==> config.mk <==
export PLATFORM = asap7
export DESIGN_NAME = hs_initiator
export DESIGN_NICKNAME = d
export VERILOG_FILES = /design/src/rtl/hs_pkg.sv /design/src/rtl/hs_sync_fifo.sv /design/src/rtl/hs_initiator.sv
export SDC_FILE = /design/constraint.sdc
export NUM_CORES = 1
export LEC_CHECK = 0
export BUFFER_PORTS_ARGS = -buffer_cell BUFx2_ASAP7_75t_R
export CORE_MARGIN = 1.2
export CORE_UTILIZATION = 61
export CORNER = TC
export CTS_BUF_LIST = BUFx8_ASAP7_75t_R
export CTS_CLUSTER_DIAMETER = 8
export DETAILED_ROUTE_END_ITERATION = 12
export GPL_TIMING_DRIVEN = 0
export PLACE_DENSITY_LB_ADDON = 0.08
export SLEW_MARGIN = 15
export SYNTH_ARGS = -nofsm -noshare
export SYNTH_HDL_FRONTEND = slang
export SYNTH_HIERARCHICAL = 1
export SYNTH_MINIMUM_KEEP_SIZE = 0
export SYNTH_SLANG_ARGS = --single-unit
==> constraint.sdc <==
# times in ps, capacitances in fF
create_clock -name clk -period 425 [get_ports clk]
set_clock_uncertainty 20 [all_clocks]
set_input_delay 21.25 -clock clk [delete_from_list [all_inputs] [get_ports clk]]
set_output_delay 21.25 -clock clk [all_outputs]
set_load 3 [all_outputs]
==> src/rtl/hs_pkg.sv <==
// Shared types and defaults for the req/ack handshake initiator.
package hs_pkg;

    typedef enum logic [1:0] {
        S_IDLE    = 2'd0,
        S_REQ     = 2'd1,
        S_RELEASE = 2'd2
    } hs_state_t;

    localparam int unsigned DATA_W_DEF = 8;

endpackage

==> src/rtl/hs_sync_fifo.sv <==
// Circular-buffer FIFO; pointers carry an extra wrap bit so full and empty are distinct.
module hs_sync_fifo #(
    parameter int unsigned DATA_W     = 8,
    parameter int unsigned FIFO_DEPTH = 4
) (
    input  logic              clk,
    input  logic              rst_n,
    input  logic              push,
    input  logic [DATA_W-1:0] push_data,
    input  logic              pop,
    output logic [DATA_W-1:0] head,
    output logic              full,
    output logic              empty
);

    localparam int unsigned AW = $clog2(FIFO_DEPTH);

    logic [DATA_W-1:0] mem [FIFO_DEPTH];
    logic [AW:0]       wptr;
    logic [AW:0]       rptr;
    logic              do_push;
    logic              do_pop;

    assign do_push = push && !full;
    assign do_pop  = pop && !empty;

    assign empty = (wptr == rptr);
    assign full  = (wptr[AW] != rptr[AW]) && (wptr[AW-1:0] == rptr[AW-1:0]);
    assign head  = mem[rptr[AW-1:0]];

    always_ff @(posedge clk or negedge rst_n) begin
        if (!rst_n) begin
            wptr <= '0;
            rptr <= '0;
        end else begin
            if (do_push) wptr <= wptr + (AW+1)'(1);
            if (do_pop)  rptr <= rptr + (AW+1)'(1);
        end
    end

    always_ff @(posedge clk) begin
        if (do_push) mem[wptr[AW-1:0]] <= push_data;
    end

endmodule

==> src/rtl/hs_initiator.sv <==
// Buffers upstream bytes and delivers each to a req/ack slave with a four-phase
// handshake, retrying any byte whose ack does not arrive within TIMEOUT_CYCLES.
module hs_initiator
    import hs_pkg::*;
#(
    parameter int unsigned DATA_W         = DATA_W_DEF,
    parameter int unsigned FIFO_DEPTH     = 4,
    parameter int unsigned TIMEOUT_CYCLES = 8
) (
    input  logic              clk,
    input  logic              rst_n,
    input  logic              in_valid,
    input  logic [DATA_W-1:0] in_data,
    output logic              in_ready,
    output logic              req,
    output logic [DATA_W-1:0] data_out,
    input  logic              ack,
    input  logic              slave_ready,
    output logic              busy,
    output logic              timeout_err,
    output logic [15:0]       sent_count
);

    localparam int unsigned    TW    = $clog2(TIMEOUT_CYCLES);
    localparam logic [TW-1:0]  TLAST = TW'(TIMEOUT_CYCLES - 1);

    hs_state_t         state;
    logic [TW-1:0]     tcnt;
    logic              fifo_full;
    logic              fifo_empty;
    logic [DATA_W-1:0] fifo_head;
    logic              push;
    logic              pop;

    assign in_ready = !fifo_full;
    assign push     = in_valid && !fifo_full;
    // The head is only released once the slave has acknowledged it; a timeout keeps it for retry.
    assign pop      = (state == S_REQ) && ack;
    assign busy     = (state != S_IDLE) || !fifo_empty;

    hs_sync_fifo #(
        .DATA_W     (DATA_W),
        .FIFO_DEPTH (FIFO_DEPTH)
    ) u_fifo (
        .clk       (clk),
        .rst_n     (rst_n),
        .push      (push),
        .push_data (in_data),
        .pop       (pop),
        .head      (fifo_head),
        .full      (fifo_full),
        .empty     (fifo_empty)
    );

    always_ff @(posedge clk or negedge rst_n) begin
        if (!rst_n) begin
            state       <= S_IDLE;
            tcnt        <= '0;
            req         <= 1'b0;
            data_out    <= '0;
            timeout_err <= 1'b0;
            sent_count  <= '0;
        end else begin
            timeout_err <= 1'b0;
            case (state)
                S_IDLE: begin
                    if (!fifo_empty && slave_ready) begin
                        req      <= 1'b1;
                        data_out <= fifo_head;
                        tcnt     <= '0;
                        state    <= S_REQ;
                    end
                end
                S_REQ: begin
                    if (ack) begin
                        req        <= 1'b0;
                        sent_count <= sent_count + 16'd1;
                        state      <= S_RELEASE;
                    end else if (tcnt == TLAST) begin
                        req         <= 1'b0;
                        timeout_err <= 1'b1;
                        state       <= S_RELEASE;
                    end else begin
                        tcnt <= tcnt + TW'(1);
                    end
                end
                S_RELEASE: begin
                    req <= 1'b0;
                    if (!ack) state <= S_IDLE;
                end
                default: begin
                    req   <= 1'b0;
                    state <= S_IDLE;
                end
            endcase
        end
    end

endmodule

# After elaboration in Yosys (flattened, before gate mapping)
# Memories as Yosys holds them, arrays and structs flattened. A register that Yosys moved wholly into a read port is not among the register bits.
# Cells that the tools add are included.
[word_totals]
reg_bits = 29
output_inout_bits = 28
memories = 1
mem_bits_rw = 32
word_cells = 59
inputBits = 13
[memory_table]
columns = ["memory", "depth", "width", "read_ports", "rd_ports_with_merged_regs", "write_ports", "line_no", "rtl"]
rows = [
  ["u_fifo.mem", 4, 8, 1, 1, 1, "hs_sync_fifo.sv:18", "logic [DATA_W-1:0] mem [FIFO_DEPTH];"],
]
[classes]
addsub = 4
mux = 18
n_reduce_logical = 18
n_eq_ne = 11
[op_table]
columns = ["operator", "n"]
rows = [
  ["16-bit by 1-bit adder with 16-bit output (second input constant)", 1],
  ["3-bit by 1-bit adder with 3-bit output (second input constant)", 3],
  ["3-bit two-way mux", 3],
  ["1-bit two-way mux", 8],
  ["2-bit two-way mux", 4],
  ["2-bit inequality test (second input constant)", 4],
  ["1-bit logical AND", 6],
  ["2-bit one-hot mux with 3 select lines", 1],
  ["3-bit one-hot mux with 2 select lines", 1],
  ["2-bit AND reduction", 3],
  ["4-bit AND reduction", 1],
  ["2-bit nonzero test", 2],
  ["3-bit equality test", 1],
  ["3-bit equality test (second input constant)", 1],
  ["1-bit zero test", 3],
  ["3-bit by 2-bit inequality test with 1-bit output (second input constant)", 1],
  ["3-bit AND reduction", 1],
  ["2-bit by 1-bit equality test with 1-bit output (second input constant)", 1],
  ["2-bit equality test", 1],
  ["2-bit equality test (second input constant)", 1],
  ["2-bit zero test", 1],
  ["1-bit one-hot mux with 2 select lines", 1],
  ["1-bit logical OR", 1],
  ["1-bit inequality test", 1],
]

# Depth between registers and ports, before layout
# Gate-level depths: netlist of the first run.
[depth]
word_depth = 7
depth_mapped = 12
depth_no_buf = 9

# Modules after synthesis
# Netlist of the first run, hierarchy kept.
[by_module_without_submodules]
columns = ["module", "area_per_inst_um2", "instances", "seq_area_each_um2", "cells_per_inst"]
rows = [
  ["hs_sync_fifo", 28.066, 1, 11.606, 216],
  ["hs_initiator", 22.657, 1, 11.751, 151],
]

# Worst setup path after synthesis of the first run
# No wires, ideal clock.
[synth_timing]
kind = "reg2reg"
from = "register u_fifo.rptr[0]"
to = "memory u_fifo.mem[0][5]"
period_less_slack_ps = 395.3
stages_incl_launch_ff = 12
required_time_ps = 386.8
arrival_ps = 357.1
slack_ps = 29.7
setup_time_ps = 18.2
path_buffers = 2
cell_sequence = "DFFASRHQNx1 XOR2x2 OR3x1 BUFx6f INVx2 INVx1 AND2x2 AND3x1 OAI21x1 BUFx2 NAND2x1 OA21x2"
[synth_between]
elab_chain_cells = 7
[synth_lines]
columns = ["item", "line_no", "rtl"]
rows = [
  ["start: declaration", "hs_sync_fifo.sv:20", "logic [AW:0] rptr;"],
  ["start signal: assignment", "hs_sync_fifo.sv:37", "if (do_pop) rptr <= rptr + (AW+1)'(1);"],
  ["2-bit equality test", "hs_sync_fifo.sv:28", "assign full = (wptr[AW] != rptr[AW]) && (wptr[AW-1:0] == rptr[AW-1:0]);"],
  ["1-bit logical AND", "hs_sync_fifo.sv:28", ""],
  ["via fifo_full", "hs_initiator.sv:29", "logic fifo_full;"],
  ["1-bit zero test", "-", ""],
  ["via in_ready", "hs_initiator.sv:14", "output logic in_ready,"],
  ["1-bit logical AND", "hs_initiator.sv:36", "assign push = in_valid && !fifo_full;"],
  ["via push", "hs_initiator.sv:32", "logic push;"],
  ["1-bit logical AND", "hs_sync_fifo.sv:24", "assign do_push = push && !full;"],
  ["1-bit two-way mux", "hs_sync_fifo.sv:42", "if (do_push) mem[wptr[AW-1:0]] <= push_data;"],
  ["1-bit two-way mux (implied by the code)", "hs_sync_fifo.sv:42", ""],
  ["end: declaration", "hs_sync_fifo.sv:18", ""],
]
# The timed path passes the listed nets, and every way through them passes these cells.

# Worst setup path in the final report of the first run
[layout_timing]
from = "register u_fifo.rptr[0]"
to = "memory u_fifo.mem[0][5]"
[layout_between]
elab_chain_cells = 7
[layout_lines]
columns = ["item", "line_no"]
rows = [
  ["2-bit equality test", "hs_sync_fifo.sv:28"],
  ["1-bit logical AND", "hs_sync_fifo.sv:28"],
  ["via fifo_full", "hs_initiator.sv:29"],
  ["1-bit zero test", "hs_initiator.sv:36"],
  ["1-bit logical AND", "hs_initiator.sv:36"],
  ["via push", "hs_initiator.sv:32"],
  ["1-bit logical AND", "hs_sync_fifo.sv:24"],
  ["1-bit two-way mux", "hs_sync_fifo.sv:42"],
  ["1-bit two-way mux (implied by the code)", "hs_sync_fifo.sv:42"],
]
# The timed path passes the listed nets, and every way through them passes these cells.

==> flow_summary.json, run 1 <==
{
  "synth_flop_cell": "DFFASRHQNx1",
  "fillCellCount": 433,
  "cts.path.max_buffers": 2,
  "cts_tree": "built",
  "rsz0062_at_grt": "no",
  "cts_root_buffer": "BUFx8",
  "place_congestion": 0.5446,
  "hp-class": "in -> reg",
  "fp.dieH_um": 11.52,
  "die_w_um": 11.52,
  "syn_area_um2": 50.72,
  "rows": 33,
  "cts.clk_slew.worst_paths_ps": 15,
  "slew_headroom": 0.5070,
  "ys_seq_area_frac": 0.4605,
  "wirelength_um": 884,
  "drtIter0Drc": 102,
  "start_kind": "flop",
  "ys_warn_count": 33,
  "yosysUniqueCellTypes": 35,
  "clock_latency_ps": 53,
  "async_reset_ff_frac": 0.5362,
  "fp.coreArea_um2": 80.83,
  "period_share": 0.9642,
  "gr-total-overflow": 0,
  "grt_pass1_vias": 3231,
  "layout-drive-gt1-share": 0.3452,
  "avgRoutedWirePerCell_um": 1.625,
  "whs_path_depth": 4,
  "first_pass_iters": 3,
  "endpoint_kind": "flop",
  "postRouteAntennaNets": 0,
  "vias_per_cell": 6.314,
  "path_max_fanout": 10,
  "dp_cells": 508,
  "synth_seq_cells": 69,
  "grt_max_degree": 38,
  "p_leak_uw": 0.04273,
  "port_buffers": 40,
  "worstPathArrival_ps": 430,
  "power_density_nw_per_um2": 18210,
  "crit_type": "reg -> reg",
  "placed_area_um2": 57.10,
  "initial_core_util": 0.6275,
  "dp_hpwl_um": 612.3,
  "setup_tns_ps": 0,
  "grt_pass1_wl_um": 1491,
  "layout.nets": 487,
  "synthCells": 367,
  "cts_buffers": 9,
  "maxSlewViolCount": 0,
  "final_hold_viol_count": 0,
  "ff2ff_path_depth": 11,
  "fmax_mhz": 2440,
  "syn_avg_cell_area_um2": 0.1382,
  "die-area_um2": 132.7,
  "cts_setup_buffers": 0,
  "cap_violations": 0,
  "post-route-drc-count": 0,
  "num_antenna_cells": 0,
  "stdcell_count": 544,
  "min_period_ps": 409.8,
  "cts_sinks": 69,
  "syn2layout_area_growth_pct": 19.57,
  "grt.total_usage": 0.08508,
  "vias": 3435,
  "status": "finished, final reports clean",
  "worstPathRequired_ps": 446,
  "htreeDepth": 3,
  "ir_drop_mv": 5.698,
  "setup_viol": 0,
  "io_pins": 41,
  "tightest_slew_ps": 157.8,
  "finish.instance_area_um2": 60.65
}
==> routing by layer <==
layer | GRT usage | routed length (um) | vias up
M1 | - | - | 1364
M7 | 0 | 0 | -
M3 | 0.1535 | 404 | 182
M5 | 0.02733 | 26 | 0
M2 | 0.2102 | 354 | 1863
M6 | 0 | 0 | 0
M4 | 0.02886 | 98 | 26
==> power by group <==
part | leakage (uW) | internal (uW) | switching (uW)
clock network | 0.00262 | 82.4 | 67.1
logic | 0.0264 | 276 | 288
registers | 0.0138 | 327 | 63.8
total | 0.0427 | 686 | 419
==> sequential cells by signal, indices dropped and copies added, names as in the netlist <==
register,flops
data_out,8
req,1
sent_count,16
state,2
tcnt,3
timeout_err,1
u_fifo/mem,32
u_fifo/rptr,3
u_fifo/wptr,3
==> cells in the final DEF (no fill, tap or decap), types with 15 or more instances in the layout <==
| cell type | synthesis | layout |
|---|---|---|
| DFFASRHQNx1 | 37 | 37 |
| NOR2x1 | 27 | 27 |
| TIEHIx1 | 2 | 37 |
| INVx1 | 63 | 65 |
| DFFHQNx1 | 32 | 32 |
| NAND2x1 | 26 | 26 |
| OA21x2 | 19 | 19 |
| XNOR2x2 | 15 | 15 |
| BUFx2 | 12 | 73 |
| AO21x1 | 27 | 27 |
==> synth_stat cells (2+ instances only) <==
| cell | instances | area (um2) |
|---|---|---|
| TIEHIx1 | 2 | 0.08748 |
| BUFx3 | 2 | 0.1750 |
| INVx1 | 63 | 2.756 |
| AO21x2 | 7 | 0.7144 |
| BUFx6f | 4 | 0.5832 |
| OR3x1 | 9 | 0.7873 |
| XOR2x2 | 2 | 0.3208 |
| AOI21x1 | 4 | 0.4666 |
| AO32x1 | 7 | 0.8165 |
| XNOR2x2 | 15 | 2.406 |
| OA211x2 | 12 | 1.400 |
| BUFx2 | 12 | 0.8748 |
| NOR2x1 | 27 | 2.362 |
| DFFASRHQNx1 | 37 | 14.03 |
| OR4x1 | 9 | 0.9185 |
| INVx2 | 2 | 0.1166 |
| NAND2x1 | 26 | 2.274 |
| OR2x2 | 2 | 0.1750 |
| AND4x1 | 11 | 1.123 |
| DFFHQNx1 | 32 | 9.331 |
| AO21x1 | 27 | 2.362 |
| AND3x1 | 4 | 0.3499 |
| OR5x1 | 4 | 0.4666 |
| NAND3x1 | 3 | 0.4811 |
| XNOR2x1 | 6 | 1.050 |
| AND2x2 | 10 | 0.8748 |
| OAI21x1 | 2 | 0.2333 |
| OA21x2 | 19 | 1.939 |
==> path summary, 6_finish.rpt <==
kind	startpoint	endpoint	slack, ps
hold / removal	in_data[6]	u_fifo/mem[2][6]	5
min in group asynchronous	rst_n	timeout_err	5
setup / recovery	u_fifo/rptr[0]	u_fifo/mem[0][5]	15
max in group asynchronous	rst_n	u_fifo/wptr[2]	344
setup reg to reg	u_fifo/rptr[0]	u_fifo/mem[0][5]	15
hold reg to reg	u_fifo/mem[2][1]	u_fifo/mem[2][1]	35
==> critical path: stages (launching register included) <==
cell and delay (ps):
DFFASRHQNx1 77, XOR2x2 45, OR3x1 28, BUFx6f 28
INVx2 10, INVx1 11, AND2x2 28, AND3x1 30
OAI21x1 32, BUFx2 46, NAND2x1 16, OA21x2 23
==> metrics by stage <==
| step | utilization | power, uW | hold slack [ps] | worst slack, ps |
|---|---|---|---|---|
| floorplan | - | 868.7 | -19.91 | 29.69 |
| global placement | 0.7063 | 948.7 | 20.32 | 17.38 |
| detailed placement | 0.7063 | 957.2 | 20.16 | 12.27 |
| CTS | 0.7504 | 1108 | 3.898 | 15.99 |
| global route | 0.7504 | 1147 | 2.647 | 0.1584 |
| finish | 0.7504 | 1104 | 4.804 | 15.22 |
==> area by class of cell <==
class	instances	area, um2	area share
Inverter	65	2.872	0.04736
Tap cell	66	1.925	0.03173
Sequential cell	69	23.36	0.3851
Buffer	19	1.750	0.02885
Timing Repair Buffer	61	4.447	0.07332
Multi-Input combinational cell	212	22.66	0.3736
Tie cell	37	1.618	0.02668
Clock buffer	10	1.750	0.02885
Clock inverter	5	0.2770	0.004567
==> what timing repair did <==
action,4_1_cts,5_1_grt
endpoints found under the hold margin,69,0
resized for setup,0,0
hold buffers,21,0
==> cells by family (layout without fill, tap and decap cells) <==
| family | after synthesis | after routing | share of synthesized area |
|---|---|---|---|
| xor+xnor | 24 | 24 | 0.07790 |
| simple gates | 107 | 107 | 0.2015 |
| compound gates | 81 | 81 | 0.1673 |
| flops | 69 | 69 | 0.4605 |
| other cells | 2 | 37 | 0.001725 |
| buf+inv | 84 | 160 | 0.09112 |
Note: power is estimated with default switching activity, not from simulation.
==> run 2: changes to the inputs <==
CTS_CLUSTER_SIZE = 24   (was not set)
RECOVER_POWER = 50   (was not set)
==> flow_summary.json, run 2 (synthesized netlist as in run 1, its figures left out) <==
{
  "status": "finished, final reports clean",
  "first_pass_iters": 3,
  "worstPathRequired_ps": 446,
  "grt_pass1_wl_um": 1491,
  "drtIter0Drc": 102,
  "final_common_cell": "BUFx2",
  "layout.nets": 487,
  "fp.dieH_um": 11.52,
  "rows": 33,
  "dp_hpwl_um": 612.3,
  "worstPathArrival_ps": 430,
  "crit_type": "reg -> reg",
  "tightest_slew_ps": 157.8,
  "period_share": 0.9642,
  "grtUsagem3": 0.1535,
  "avgRoutedWirePerCell_um": 1.625,
  "slew_headroom": 0.5070,
  "setup_tns_ps": 0,
  "cts_setup_buffers": 0,
  "cts_sinks": 69,
  "fmax_mhz": 2440,
  "use_m4": 0.02886,
  "port_buffers": 40,
  "cts_tree": "built",
  "multiInputGateArea_um2": 22.66,
  "worstHoldStart": "in_data[6]",
  "syn2layout_area_growth_pct": 19.55,
  "wirelength_um": 884,
  "num_antenna_cells": 0,
  "reg2reg_to": "u_fifo/mem[0][5]",
  "path_max_fanout": 10,
  "worst_slack_ps": 15.22,
  "vias": 3435,
  "grt_pass1_vias": 3231,
  "power_density_nw_per_um2": 18200,
  "ff2ff_path_depth": 11,
  "dp_slack_ps": 12.27,
  "largest_register_ffs": 32,
  "global_route.usage.m2": 0.2102,
  "p_leak_uw": 0.04268,
  "cts_hold_buffers": 21,
  "cts.path.max_buffers": 2,
  "final_cell_mix": "BUFx2 (74), INVx1 (65), DFFASRHQNx1 (37), TIEHIx1 (37), DFFHQNx1 (32)",
  "busiest_layer": "M2",
  "whs_path_depth": 4,
  "fp.coreArea_um2": 80.83,
  "cts_buffers": 9,
  "holdWs_ps": 4.804,
  "register_area_um2": 23.36,
  "regToRegSetupSlack_ps": 15,
  "final_hold_viol_count": 0,
  "endpoint_kind": "flop",
  "gr-total-overflow": 0,
  "grt_max_degree": 38,
  "cts.clk_slew.worst_paths_ps": 15,
  "io_pins": 41,
  "htreeDepth": 3,
  "total_power_uw": 1104,
  "initial_core_util": 0.6275,
  "min_period_ps": 409.8,
  "grt.total_usage": 0.08508,
  "fillCellCount": 434,
  "postRouteAntennaNets": 0,
  "worst_r2r_startpoint": "u_fifo/rptr[0]",
  "cts-resized-gates": 0,
  "whs_endpoint": "u_fifo/mem[2][6]",
  "place_congestion": 0.5446,
  "clock_latency_ps": 53,
  "cap_violations": 0,
  "maxSlewViolCount": 0,
  "post-route-util": 0.7502,
  "die_w_um": 11.52,
  "post-route-drc-count": 0,
  "hp-class": "in -> reg",
  "vias_per_cell": 6.314,
  "start_kind": "flop",
  "cts_root_buffer": "BUFx8",
  "ir_drop_mv": 5.696,
  "layout-drive-gt1-share": 0.3452,
  "die-area_um2": 132.7,
  "setup_viol": 0,
  "rsz0062_at_grt": "no"
}
## run 2: worst max-delay path by stage
stage,startpoint,slack (ps),cells past startpoint,end
2_1_floorplan,u_fifo/rptr[0],30,11,u_fifo/mem[0][5]
6_report,u_fifo/rptr[0],15,11,u_fifo/mem[0][5]
3_5_place_dp,u_fifo/rptr[0],12,11,u_fifo/mem[0][5]
4_1_cts,u_fifo/rptr[0],16,11,u_fifo/mem[0][5]
3_3_place_gp,u_fifo/rptr[0],17,11,u_fifo/mem[0][6]
5_1_grt,u_fifo/rptr[0],0.2,11,u_fifo/mem[0][5]
## run 2: metal layers
metal,routed length (um),part of all wire
M4,98,0.11
M3,404,0.46
M7,0,0
M2,354,0.40
M6,0,0
M5,26,0.029
## run 2: layout make-up
class	count	area share
sequential	69	0.3852
inverter	65	0.04737
clock inverter	5	0.004568
tie	37	0.02669
clock buffer	10	0.02885
buffer	19	0.02861
timing repair buffer	61	0.07333
tap	66	0.03174
multi-input combinational	212	0.3736
## run 2: stage by stage
stage	area (um2)	instances
floorplan	52.25	402
global placement	57.10	508
detailed placement	57.10	508
CTS	60.65	544
global route	60.64	544
finish	60.64	544
## run 2: power breakdown
group          switching, uW  internal [uW]  total (uW)
sequential              63.7            327         391
combinational            288            276         563
clock                   67.1           82.4         149
## run 2: worst max-delay path, stage by stage (launching register included)
cell,delay [ps]
DFFASRHQNx1,77
XOR2x2,45
OR3x1,28
BUFx6f,28
INVx2,10
INVx1,11
AND2x2,28
AND3x1,30
OAI21x1,32
BUFx2,46
NAND2x1,16
OA21x2,23
==> run 3: changes to the inputs <==
CORE_ASPECT_RATIO = 0.9   (was not set)
==> flow_summary.json, run 3 (synthesized netlist as in run 1, its figures left out) <==
{
  "syn2layout_area_growth_pct": 19.43,
  "internal-power_uw": 680.4,
  "p_seq_frac": 0.353,
  "wirelength_m2_um": 357,
  "num_antenna_cells": 0,
  "die_w_um": 12.01,
  "grt.total_usage": 0.08471,
  "cts_buffers": 9,
  "cts.path.max_buffers": 2,
  "grt_pass1_vias": 3283,
  "wl_m3_um": 401,
  "cts.clk_slew.worst_paths_ps": 16,
  "p_leak_uw": 0.04275,
  "tightest_slew_ps": 162.2,
  "setup_viol": 0,
  "initial_core_util": 0.6341,
  "rsz0062_at_grt": "no",
  "power_density_nw_per_um2": 18300,
  "finish.instance_area_um2": 60.58,
  "crit_type": "reg -> reg",
  "layout.nets": 487,
  "fp.coreArea_um2": 80.00,
  "die-area_um2": 132.7,
  "fp.dieH_um": 11.05,
  "postRouteAntennaNets": 0,
  "final_common_cell": "BUFx2",
  "htreeDepth": 3,
  "p_clk_frac": 0.138,
  "worstPathArrival_ps": 431,
  "dp_cells": 504,
  "min_period_ps": 410.7,
  "avgRoutedWirePerCell_um": 1.649,
  "p_sw_uw": 428.0,
  "pwr-share-comb": 0.509,
  "gr-total-overflow": 0,
  "grt_pass1_wl_um": 1487,
  "ir_drop_mv": 6.284,
  "stdcell_count": 541,
  "status": "finished, final reports clean",
  "vias": 3460,
  "io_pins": 41,
  "largest_register_ffs": 32,
  "drtIter0Drc": 132,
  "post-route-drc-count": 0,
  "rows": 31,
  "endpoint_kind": "flop",
  "cap_violations": 0,
  "wl_m4_um": 102,
  "place_congestion": 0.5483,
  "final_cell_mix": "BUFx2 (74), INVx1 (63), DFFASRHQNx1 (37), TIEHIx1 (37), DFFHQNx1 (32)",
  "clock_latency_ps": 53,
  "dp_hpwl_um": 618.6,
  "fmax_mhz": 2435,
  "placed_area_um2": 56.98,
  "grt_max_degree": 38,
  "final_hold_viol_count": 0,
  "cts_root_buffer": "BUFx8",
  "cts-resized-gates": 0,
  "start_kind": "flop",
  "slew_headroom": 0.4932,
  "port_buffers": 40,
  "maxSlewViolCount": 0,
  "worstPathRequired_ps": 446,
  "swShare": 0.3861,
  "hp-class": "in -> async",
  "setup_tns_ps": 0,
  "cts_tree": "built",
  "period_share": 0.9663,
  "vias_per_cell": 6.396,
  "layout-drive-gt1-share": 0.3507,
  "wirelength_um": 892,
  "cts_sinks": 69,
  "first_pass_iters": 3,
  "path_max_fanout": 10
}
## run 3: changes by cell type in the layout (fill, tap and decap cells not counted), sizes merged
cell | before | now
BUF | 90 | 89
INV | 70 | 72
## run 3: stage by stage
stage	power, uW	util	worst slack [ps]	hold slack (ps)
after global placement	949.0	0.7122	17.63	20.24
after detailed placement	956.1	0.7122	15.45	20.46
after floorplan	868.7	-	29.69	-19.91
final	1108	0.7572	14.34	1.470
after global routing	1149	0.7572	1.831	2.782
after CTS	1110	0.7574	17.05	3.289
## run 3: final timing paths
path	cells past startpoint	end	slack [ps]	from
setup / recovery	11	u_fifo/mem[0][6]	14	u_fifo/rptr[0]
hold / removal	3	sent_count[4]	1	rst_n
setup reg to reg	11	u_fifo/mem[0][6]	14	u_fifo/rptr[0]
hold reg to reg	1	u_fifo/mem[2][1]	35	u_fifo/mem[2][1]
max in group asynchronous	3	data_out[5]	342	rst_n
min in group clk	4	req	4	slave_ready
## run 3: critical path: stages, from the launching register on
cell	delay (ps)
DFFASRHQNx1	76
XOR2x2	45
OR3x1	28
BUFx6f	28
INVx2	10
INVx1	12
AND2x2	28
AND3x1	30
OAI21x1	32
BUFx2	46
NAND2x1	18
OA21x2	24
## run 3: final cells by class
| type | instances | area (um2) |
|---|---|---|
| buffer | 19 | 1.735 |
| timing repair buffer | 61 | 4.447 |
| inverter | 65 | 2.872 |
| tap | 62 | 1.808 |
| clock inverter | 7 | 0.5103 |
| tie | 37 | 1.618 |
| multi-input combinational | 212 | 22.66 |
| sequential | 69 | 23.36 |
| clock buffer | 9 | 1.575 |
| fill | 448 | 19.42 |
## run 3: metal layers
layer / vias up / share of wire / GRT usage
M1: 1363 / - / -
M2: 1854 / 0.40 / 0.2165
M3: 212 / 0.45 / 0.1502
M4: 31 / 0.11 / 0.02115
M5: 0 / 0.035 / 0.03008
M6: 0 / 0 / 0
M7: - / 0 / 0
## run 3: timing repair
| item | 4_1_cts | 5_1_grt |
|---|---|---|
| hold buffers | 21 | 0 |
| setup buffers | 0 | 0 |
| endpoints found under the hold margin | 69 | 0 |
## run 3: power by group through the flow
stage	registers (uW)	logic, uW	clock network (uW)
final	391	564	153
after global placement	395	554	0
after global routing	396	592	160
after detailed placement	396	560	0
after floorplan	389	480	0
after CTS	391	565	154
